## src/rtl/rr_arbiter16_if.sv

```systemverilog
// Request/grant bundle between 16 requesters and the round-robin arbiter.
// "release" is a reserved word in SystemVerilog, so the owner-done strobe is named rel.
interface rr_arbiter16_if;
  logic [15:0] req;
  logic        rel;
  logic [15:0] gnt;
  logic [3:0]  gnt_idx;
  logic        gnt_valid;
  logic        timeout;

  modport master (
    output req, rel,
    input  gnt, gnt_idx, gnt_valid, timeout
  );

  modport slave (
    input  req, rel,
    output gnt, gnt_idx, gnt_valid, timeout
  );
endinterface

```

## src/rtl/rr_arbiter16.sv

```systemverilog
// Round-robin arbiter for 16 requesters with hold-time limit and a mandatory dead
// cycle between grants; all state registered, gnt decoded from gnt_idx/gnt_valid.
module rr_arbiter16 #(
  parameter int unsigned MAX_HOLD = 8,
  parameter int unsigned HOLD_W   = 8
) (
  input  logic          clk,
  input  logic          rst_n,
  rr_arbiter16_if.slave bus
);

  typedef enum logic [1:0] {IDLE, BUSY, GAP} state_t;

  state_t              state_q, state_d;
  logic [3:0]          ptr_q, ptr_d;
  logic [3:0]          idx_q, idx_d;
  logic                valid_q, valid_d;
  logic                timeout_q, timeout_d;
  logic [HOLD_W-1:0]   hold_q, hold_d;
  logic                owner_req;
  logic                hold_max;

  // First set request bit scanning upward from one past the last winner, wrapping at 15.
  function automatic logic [3:0] rr_pick(input logic [15:0] r, input logic [3:0] p);
    logic [3:0] idx;
    logic [3:0] win;
    logic       found;
    win   = p;
    found = 1'b0;
    for (int i = 1; i <= 16; i++) begin
      idx = p + 4'(i);
      if (!found && r[idx]) begin
        win   = idx;
        found = 1'b1;
      end
    end
    return win;
  endfunction

  assign owner_req = bus.req[idx_q];
  assign hold_max  = (hold_q == HOLD_W'(MAX_HOLD));

  // NOTE: every always_comb output gets a default before the case, so no path leaves a latch.
  always_comb begin
    state_d   = state_q;
    ptr_d     = ptr_q;
    idx_d     = idx_q;
    valid_d   = valid_q;
    hold_d    = hold_q;
    timeout_d = 1'b0;
    case (state_q)
      IDLE: begin
        if (|bus.req) begin
          idx_d   = rr_pick(bus.req, ptr_q);
          valid_d = 1'b1;
          hold_d  = HOLD_W'(1);
          state_d = BUSY;
        end
      end
      BUSY: begin
        if (bus.rel || !owner_req || hold_max) begin
          ptr_d     = idx_q;
          valid_d   = 1'b0;
          state_d   = GAP;
          // A release in the same cycle as the limit wins; only a forced revoke pulses.
          timeout_d = !bus.rel && owner_req && hold_max;
        end else begin
          hold_d = hold_q + HOLD_W'(1);
        end
      end
      GAP:     state_d = IDLE;
      default: state_d = IDLE;
    endcase
  end

  // NOTE: registers update with non-blocking assignments so every flop samples pre-edge values.
  always_ff @(posedge clk or negedge rst_n) begin
    if (!rst_n) begin
      state_q   <= IDLE;
      ptr_q     <= 4'hF;
      idx_q     <= 4'hF;
      valid_q   <= 1'b0;
      timeout_q <= 1'b0;
      hold_q    <= '0;
    end else begin
      state_q   <= state_d;
      ptr_q     <= ptr_d;
      idx_q     <= idx_d;
      valid_q   <= valid_d;
      timeout_q <= timeout_d;
      hold_q    <= hold_d;
    end
  end

  assign bus.gnt       = valid_q ? (16'h0001 << idx_q) : 16'h0000;
  assign bus.gnt_idx   = idx_q;
  assign bus.gnt_valid = valid_q;
  assign bus.timeout   = timeout_q;

endmodule

```

## src/flat_wrapper.sv

```systemverilog
// flat-port wrapper written by rule: the top's interface ports become plain ports
module rr_arbiter16_flat 
#(
  parameter int unsigned MAX_HOLD = 8,
  parameter int unsigned HOLD_W   = 8
)
  (clk, rst_n, bus_req, bus_rel, bus_gnt, bus_gnt_idx, bus_gnt_valid, bus_timeout);
  rr_arbiter16_if bus_i ();
  input  logic clk;
  input  logic rst_n;
  input wire logic [$bits(bus_i.req)-1:0] bus_req;
  input wire logic [$bits(bus_i.rel)-1:0] bus_rel;
  output wire logic [$bits(bus_i.gnt)-1:0] bus_gnt;
  output wire logic [$bits(bus_i.gnt_idx)-1:0] bus_gnt_idx;
  output wire logic [$bits(bus_i.gnt_valid)-1:0] bus_gnt_valid;
  output wire logic [$bits(bus_i.timeout)-1:0] bus_timeout;
  assign bus_i.req = bus_req;
  assign bus_i.rel = bus_rel;
  assign bus_gnt = bus_i.gnt;
  assign bus_gnt_idx = bus_i.gnt_idx;
  assign bus_gnt_valid = bus_i.gnt_valid;
  assign bus_timeout = bus_i.timeout;
  rr_arbiter16 #(.MAX_HOLD(MAX_HOLD), .HOLD_W(HOLD_W)) u_core (.clk(clk), .rst_n(rst_n), .bus(bus_i));
endmodule
```

## config.mk

```make
export PLATFORM = ihp-sg13g2
export DESIGN_NAME = rr_arbiter16_flat
export DESIGN_NICKNAME = d
export VERILOG_FILES = /design/src/rtl/rr_arbiter16_if.sv /design/src/rtl/rr_arbiter16.sv /design/src/flat_wrapper.sv
export SDC_FILE = /design/constraint.sdc
export NUM_CORES = 1
export LEC_CHECK = 0
export BUFFER_PORTS_ARGS = -buffer_cell sg13g2_buf_2
export CAP_MARGIN = 20
export CELL_PAD_IN_SITES_DETAIL_PLACEMENT = 1
export CELL_PAD_IN_SITES_GLOBAL_PLACEMENT = 1
export CORE_MARGIN = 24
export CORE_UTILIZATION = 52
export DETAILED_ROUTE_END_ITERATION = 8
export GPL_TIMING_DRIVEN = 1
export PLACE_DENSITY_LB_ADDON = 0.1
export RECOVER_POWER = 50
export SYNTH_ARGS = -nofsm -noshare
export SYNTH_HDL_FRONTEND = slang
export SYNTH_SLANG_ARGS = --single-unit
export TNS_END_PERCENT = 5
```

## constraint.sdc

```tcl
create_clock -name clk -period 4.6 [get_ports clk]
set_input_delay 0.69 -clock clk [delete_from_list [all_inputs] [get_ports clk]]
set_output_delay 0.69 -clock clk [all_outputs]
set_load 0.02 [all_outputs]
```

==> metrics.cfg, run 1 <==
[clocking]
clkSinkCount=20
cts.path.max_buffers=2
cts_tree=done
cts_setup_buffers=0
cts.clk_slew.worst_paths_ps=40
post_cts_resize_count=0
cts_max_level=2
clock_latency_ps=190
holdBufCountCts=0
cts-root-buf=buf_4
numCtsBuffers=5

[die]
ioPinCount=41
die_width_um=153
start_util=0.536
core_mm2=0.0107
row_count=27
taps=0
die_height_um=153
dieArea_mm2=0.0235

[synthesis]
syn_avg_cell_area_um2=14.8
synth_top_area_frac=0.239
ys_top_cells_by_count=nor2_1, mux4_1, nand2_1, o21ai_1, buf_1
synth.most_common_cell=nor2_1
synth.largest_area_cell=mux4_1
seq_area_frac_synth=0.170
postSynthCellCount=389
ys_ff_latch=20
synth.area.top_cells=mux4_1, dfrbpq_1, mux2_1
synthesis.area_mm2=0.00575
ys_types=33
syn-num-nets=408
synth-main-ff-cell=dfrbpq_1
synth_warnings=1

[placed_design]
place_congestion=0.553
dp.cells=413
dpl.hpwl_mm=11.3
numPortBuffers=40

[worst_hold_path]
min_to=u_core.hold_q[7]$_DFFE_PN0P_
worstHoldPathType=flop to flop
whs_path_depth=2
hold_start=u_core.hold_q[7]$_DFFE_PN0P_

[timing]
slew-limit-headroom=0.791
rsz0062_at_grt=false
clock-skew-final_ps=4.17
worstMarginPinSlew_ps=523
setup_tns_ps=0
hold_violations=0
fin_crit_sh=0.624
fmax_mhz=348
finalCriticalPeriod_ps=2870
slew_viol_final=0
setup_viol=0
fanout_violations=0

[run]
maxCapViolCount=0

[critical_path]
r2r_cells=11
crit_type=flop to flop
cp.required_ps=4660
r2r-start=u_core.ptr_q[1]$_DFFE_PN1P_
end_kind=flop
timing.critical_path.from=u_core.ptr_q[1]$_DFFE_PN1P_
rrSetupSlack_ps=1730
crit_arrival_ps=2930
r2r-end=u_core.bus.gnt_idx[1]$_DFFE_PN1P_
critPathMaxFanout=8
crit_path_start_kind=flop

[final_layout]
fin_cells=418
antennaDiodeCount=0
seq_area_um2=980
fill_cells=748
num-nets-final=439
drive_above_1_share=0.108
multi_input_area_mm2=0.00423
syn2layout_area_growth_pct=2.84

[route]
wl_metal3_mm=6.40
dr_wl_metal4_um=486
wire_per_inst_um=32.5
vias=3111
metal2_length_mm=6.70
wl_mm=13.6
drt_iter0_markers=181
dr.pass1.iters=4
route.detailed.drc=0
antenna_left=0
drt-vias-per-instance=7.44

[grt]
grt_pass1_wl_mm=21.8
grt_remaining_overflow=0
grt_use_total=0.0790
grt_pass1_vias=3215
grt_max_degree=9
antenna_found_initial=0

[status]
status=finished, final reports clean

## placed cells by master, fill, tap and decap left out, types with 5 or more instances in the layout
cell type,instances
nand3_1,12
a21oi_1,20
xnor2_1,12
dfrbpq_1,20
nor4_1,12
buf_2,32
nand4_1,7
o21ai_1,29
buf_4,5
and2_1,9
inv_1,18
nor2b_1,8
mux4_1,36
nand2b_1,10
nor3_1,12
nor2_1,40
nand2_1,35
buf_1,32
a22oi_1,12
mux2_1,24
xor2_1,9
## cell type report
class | instances | share of cell area
clock buffer | 5 | 0.0123
multi-input combinational | 310 | 0.716
timing repair buffer | 64 | 0.0883
sequential | 20 | 0.166
inverter | 19 | 0.0178
## state kept, by name, indices dropped and copies added, names as in the netlist
register	count
u_core.bus.gnt_idx	4
u_core.bus.timeout	1
u_core.ptr_q	4
u_core.bus.gnt_valid	1
u_core.state_q	2
u_core.hold_q	8
## layer usage
layer	part of all wire	GRT usage
Metal5	0	0
Metal4	0.036	0.00212
Metal3	0.47	0.127
Metal2	0.49	0.194
## cell families (layout without fill, tap and decap cells)
kind of cell | after synthesis | in the layout | synth area share
buffers and inverters | 59 | 88 | 0.0934
XOR/XNOR | 21 | 21 | 0.0530
AO/OA/AOI/OAI | 67 | 67 | 0.114
flip-flops | 20 | 20 | 0.170
AND/OR/NAND/NOR | 159 | 159 | 0.244
multiplexers | 63 | 63 | 0.325
## worst max-delay path, cell delays in order (launching register included)
cell and delay (ps):
dfrbpq_1 270, buf_1 240, buf_1 330, mux4_1 380
mux2_1 170, mux2_2 170, nor4_2 260, nand3_1 310
nor4_2 250, or2_2 170, or3_1 90, nand4_1 100
## through the flow
stage,utilization,setup WS (ps),hold slack [ps],instance area [µm²]
final,0.551,1730,337,5910
after global routing,0.551,1530,354,5910
after CTS,0.553,1760,343,5930
after detailed placement,0.546,1780,329,5860
after global placement,0.546,1940,322,5860
after floorplan,-,2220,309,5750
## worst max-delay path by stage
stage / end / slack, ps / cells past startpoint
finish: u_core.bus.gnt_idx[1]$_DFFE_PN1P_ / 1730 / 11
global route: u_core.bus.gnt_idx[1]$_DFFE_PN1P_ / 1530 / 11
CTS: u_core.bus.gnt_idx[1]$_DFFE_PN1P_ / 1760 / 11
detailed placement: u_core.bus.gnt_idx[1]$_DFFE_PN1P_ / 1780 / 11
global placement: u_core.bus.gnt_idx[1]$_DFFE_PN1P_ / 1940 / 11
floorplan: u_core.bus.gnt_idx[1]$_DFFE_PN1P_ / 2220 / 11
Power of run 1 is left out: the tool's default activity adds up to more than one toggle a clock period on the data nets, which glitch-free logic cannot reach.
==> inputs of run 2 (changes only) <==
Settings changed: CORE_UTILIZATION 52 to 49.
Clock period 4.6 ns to 2.8 ns, I/O delays scaled along.
==> metrics.cfg, run 2 (synthesis gave the netlist of run 1 again) <==
[critical_path]
cp_cell_sequence=buf_1, buf_1, nor2_1, xnor2_1, mux4_1, nor4_2, nand3_1, nor4_2, or2_2, or3_1, nand4_1
crit_path_top_delay_cell=mux4_1
end_kind=flop
critPathMaxFanout=7  ; -1
r2r-end=u_core.bus.gnt_idx[1]$_DFFE_PN1P_
crit_arrival_ps=2570  ; -360 ps
critPathBufInv=2  ; unchanged
r2r_cells=11  ; unchanged
r2r-start=u_core.ptr_q[1]$_DFFE_PN1P_
crit_type=flop to flop
slowest_delay_ps=330  ; -50 ps
cp.required_ps=2860  ; -1800 ps
rrSetupSlack_ps=290  ; -1440 ps
crit_path_start_kind=flop
cp_top_family=simple AND/OR/NAND/NOR gates

[final_layout]
mostFrequentLayoutCell=buf_1
num-nets-final=452  ; +3.0%
drive_above_1_share=0.107  ; -0.000927
top_register=u_core.hold_q
syn2layout_area_growth_pct=4.51
antennaDiodeCount=0  ; unchanged
final_cell_mix=buf_1, nor2_1, mux4_1, nand2_1, buf_2
largest_reg_flops=8  ; unchanged

[die]
row_count=28  ; +3.7%
die_width_um=156  ; +2.1%
taps=0  ; unchanged
dieArea_mm2=0.0244  ; +4.2%
die_height_um=156  ; +2.1%
core_mm2=0.0114  ; +6.5%
ioPinCount=41  ; unchanged
start_util=0.503  ; -0.0329

[worst_hold_path]
min_to=u_core.hold_q[7]$_DFFE_PN0P_
hold_start=u_core.hold_q[7]$_DFFE_PN0P_
worstHoldPathType=flop to flop
whs_path_depth=2  ; unchanged

[clocking]
numCtsBuffers=5  ; unchanged
post_cts_resize_count=0  ; unchanged
cts-root-buf=buf_4
cts_max_level=2  ; unchanged
cts_tree=done
cts.clk_slew.worst_paths_ps=40  ; about the same
clock_latency_ps=180  ; about the same
cts.path.max_buffers=2  ; unchanged
clkSinkCount=20  ; unchanged
holdBufCountCts=0  ; unchanged
cts_setup_buffers=0  ; unchanged

[timing]
clock-skew-final_ps=2.02  ; -2.16 ps
fmax_mhz=399  ; +15%
finalCriticalPeriod_ps=2510  ; -364 ps
rsz0062_at_grt=false
slew-limit-headroom=0.855  ; +0.0634
fanout_violations=0  ; unchanged
setup_tns_ps=0  ; unchanged
timing.final.ws_setup_ps=292  ; -1440 ps
fin_crit_sh=0.896  ; +0.271
hold_violations=0  ; unchanged
slew_viol_final=0  ; unchanged
worstMarginPinSlew_ps=364  ; -159 ps
setup_viol=0  ; unchanged

[status]
status=finished, final reports clean

[run]
maxCapViolCount=0  ; unchanged

[placed_design]
numPortBuffers=40  ; unchanged
dpl.hpwl_mm=11.8  ; +3.8%
post-place-ws_ps=316  ; -1460 ps
place_congestion=0.536  ; -3.0%

[route]
wl_mm=14.0  ; +2.8%
wire_per_inst_um=32.4  ; -0.31%
route.detailed.drc=0  ; unchanged
dr.pass1.iters=4  ; unchanged
drt-vias-per-instance=7.26  ; -2.5%
vias=3128  ; +0.55%
antenna_left=0  ; unchanged
drt_iter0_markers=194  ; +7.2%

[grt]
grt_pass1_wl_mm=22.3  ; +2.6%
grt_pass1_vias=3305  ; +2.8%
grt_use_total=0.0793  ; +0.000309
antenna_found_initial=0  ; unchanged
grt_remaining_overflow=0  ; unchanged
grt_max_degree=9  ; unchanged

[run 2: changes by cell type in the layout (fill, tap and decap cells not counted), sizes merged]
cell / previous run / this run
buf: 69 / 82
[run 2: how the worst max path moves through the flow]
stage	start	endpoint	slack, ps	depth (start not counted)
5_1_grt	u_core.ptr_q[1]$_DFFE_PN1P_	u_core.bus.gnt_idx[1]$_DFFE_PN1P_	60	11
3_5_place_dp	u_core.ptr_q[1]$_DFFE_PN1P_	u_core.bus.gnt_idx[1]$_DFFE_PN1P_	320	10
2_1_floorplan	bus_req[12]	u_core.bus.gnt_idx[1]$_DFFE_PN1P_	690	11
6_report	u_core.ptr_q[1]$_DFFE_PN1P_	u_core.bus.gnt_idx[1]$_DFFE_PN1P_	290	11
4_1_cts	u_core.ptr_q[1]$_DFFE_PN1P_	u_core.bus.gnt_idx[1]$_DFFE_PN1P_	320	10
3_3_place_gp	u_core.ptr_q[1]$_DFFE_PN1P_	u_core.bus.gnt_idx[1]$_DFFE_PN1P_	420	10
[run 2: worst register-to-register path: cells and delay by family (launching register included)]
family,cells,stage delay [ps]
XOR/XNOR,1,220
AND/OR/NAND/NOR,7,1260
multiplexers,1,330
flip-flops,1,240
buffers and inverters,2,340
[run 2: per-layer routing]
layer	vias up	routed length, µm	global-route usage
Metal4	0	350	0
Metal5	-	0	0
Metal1	1554	-	-
Metal2	1510	6820	0.187
Metal3	64	6800	0.136
[run 2: final cells by class]
class	count	area (µm²)
Clock buffer	5	72.6
Fill cell	816	5420
Inverter	19	105
Multi-Input combinational cell	310	4230
Sequential cell	20	980
Timing Repair Buffer	77	619
[run 2: per-stage QoR]
stage | hold WS [ps] | std cells | util | area (µm²)
after floorplan | 309 | 389 | - | 5750
after global placement | 327 | 426 | 0.521 | 5950
after detailed placement | 330 | 426 | 0.521 | 5950
after CTS | 344 | 431 | 0.527 | 6030
after global routing | 372 | 431 | 0.526 | 6010
final | 345 | 431 | 0.526 | 6010
Power of run 2 is left out for the same reason.
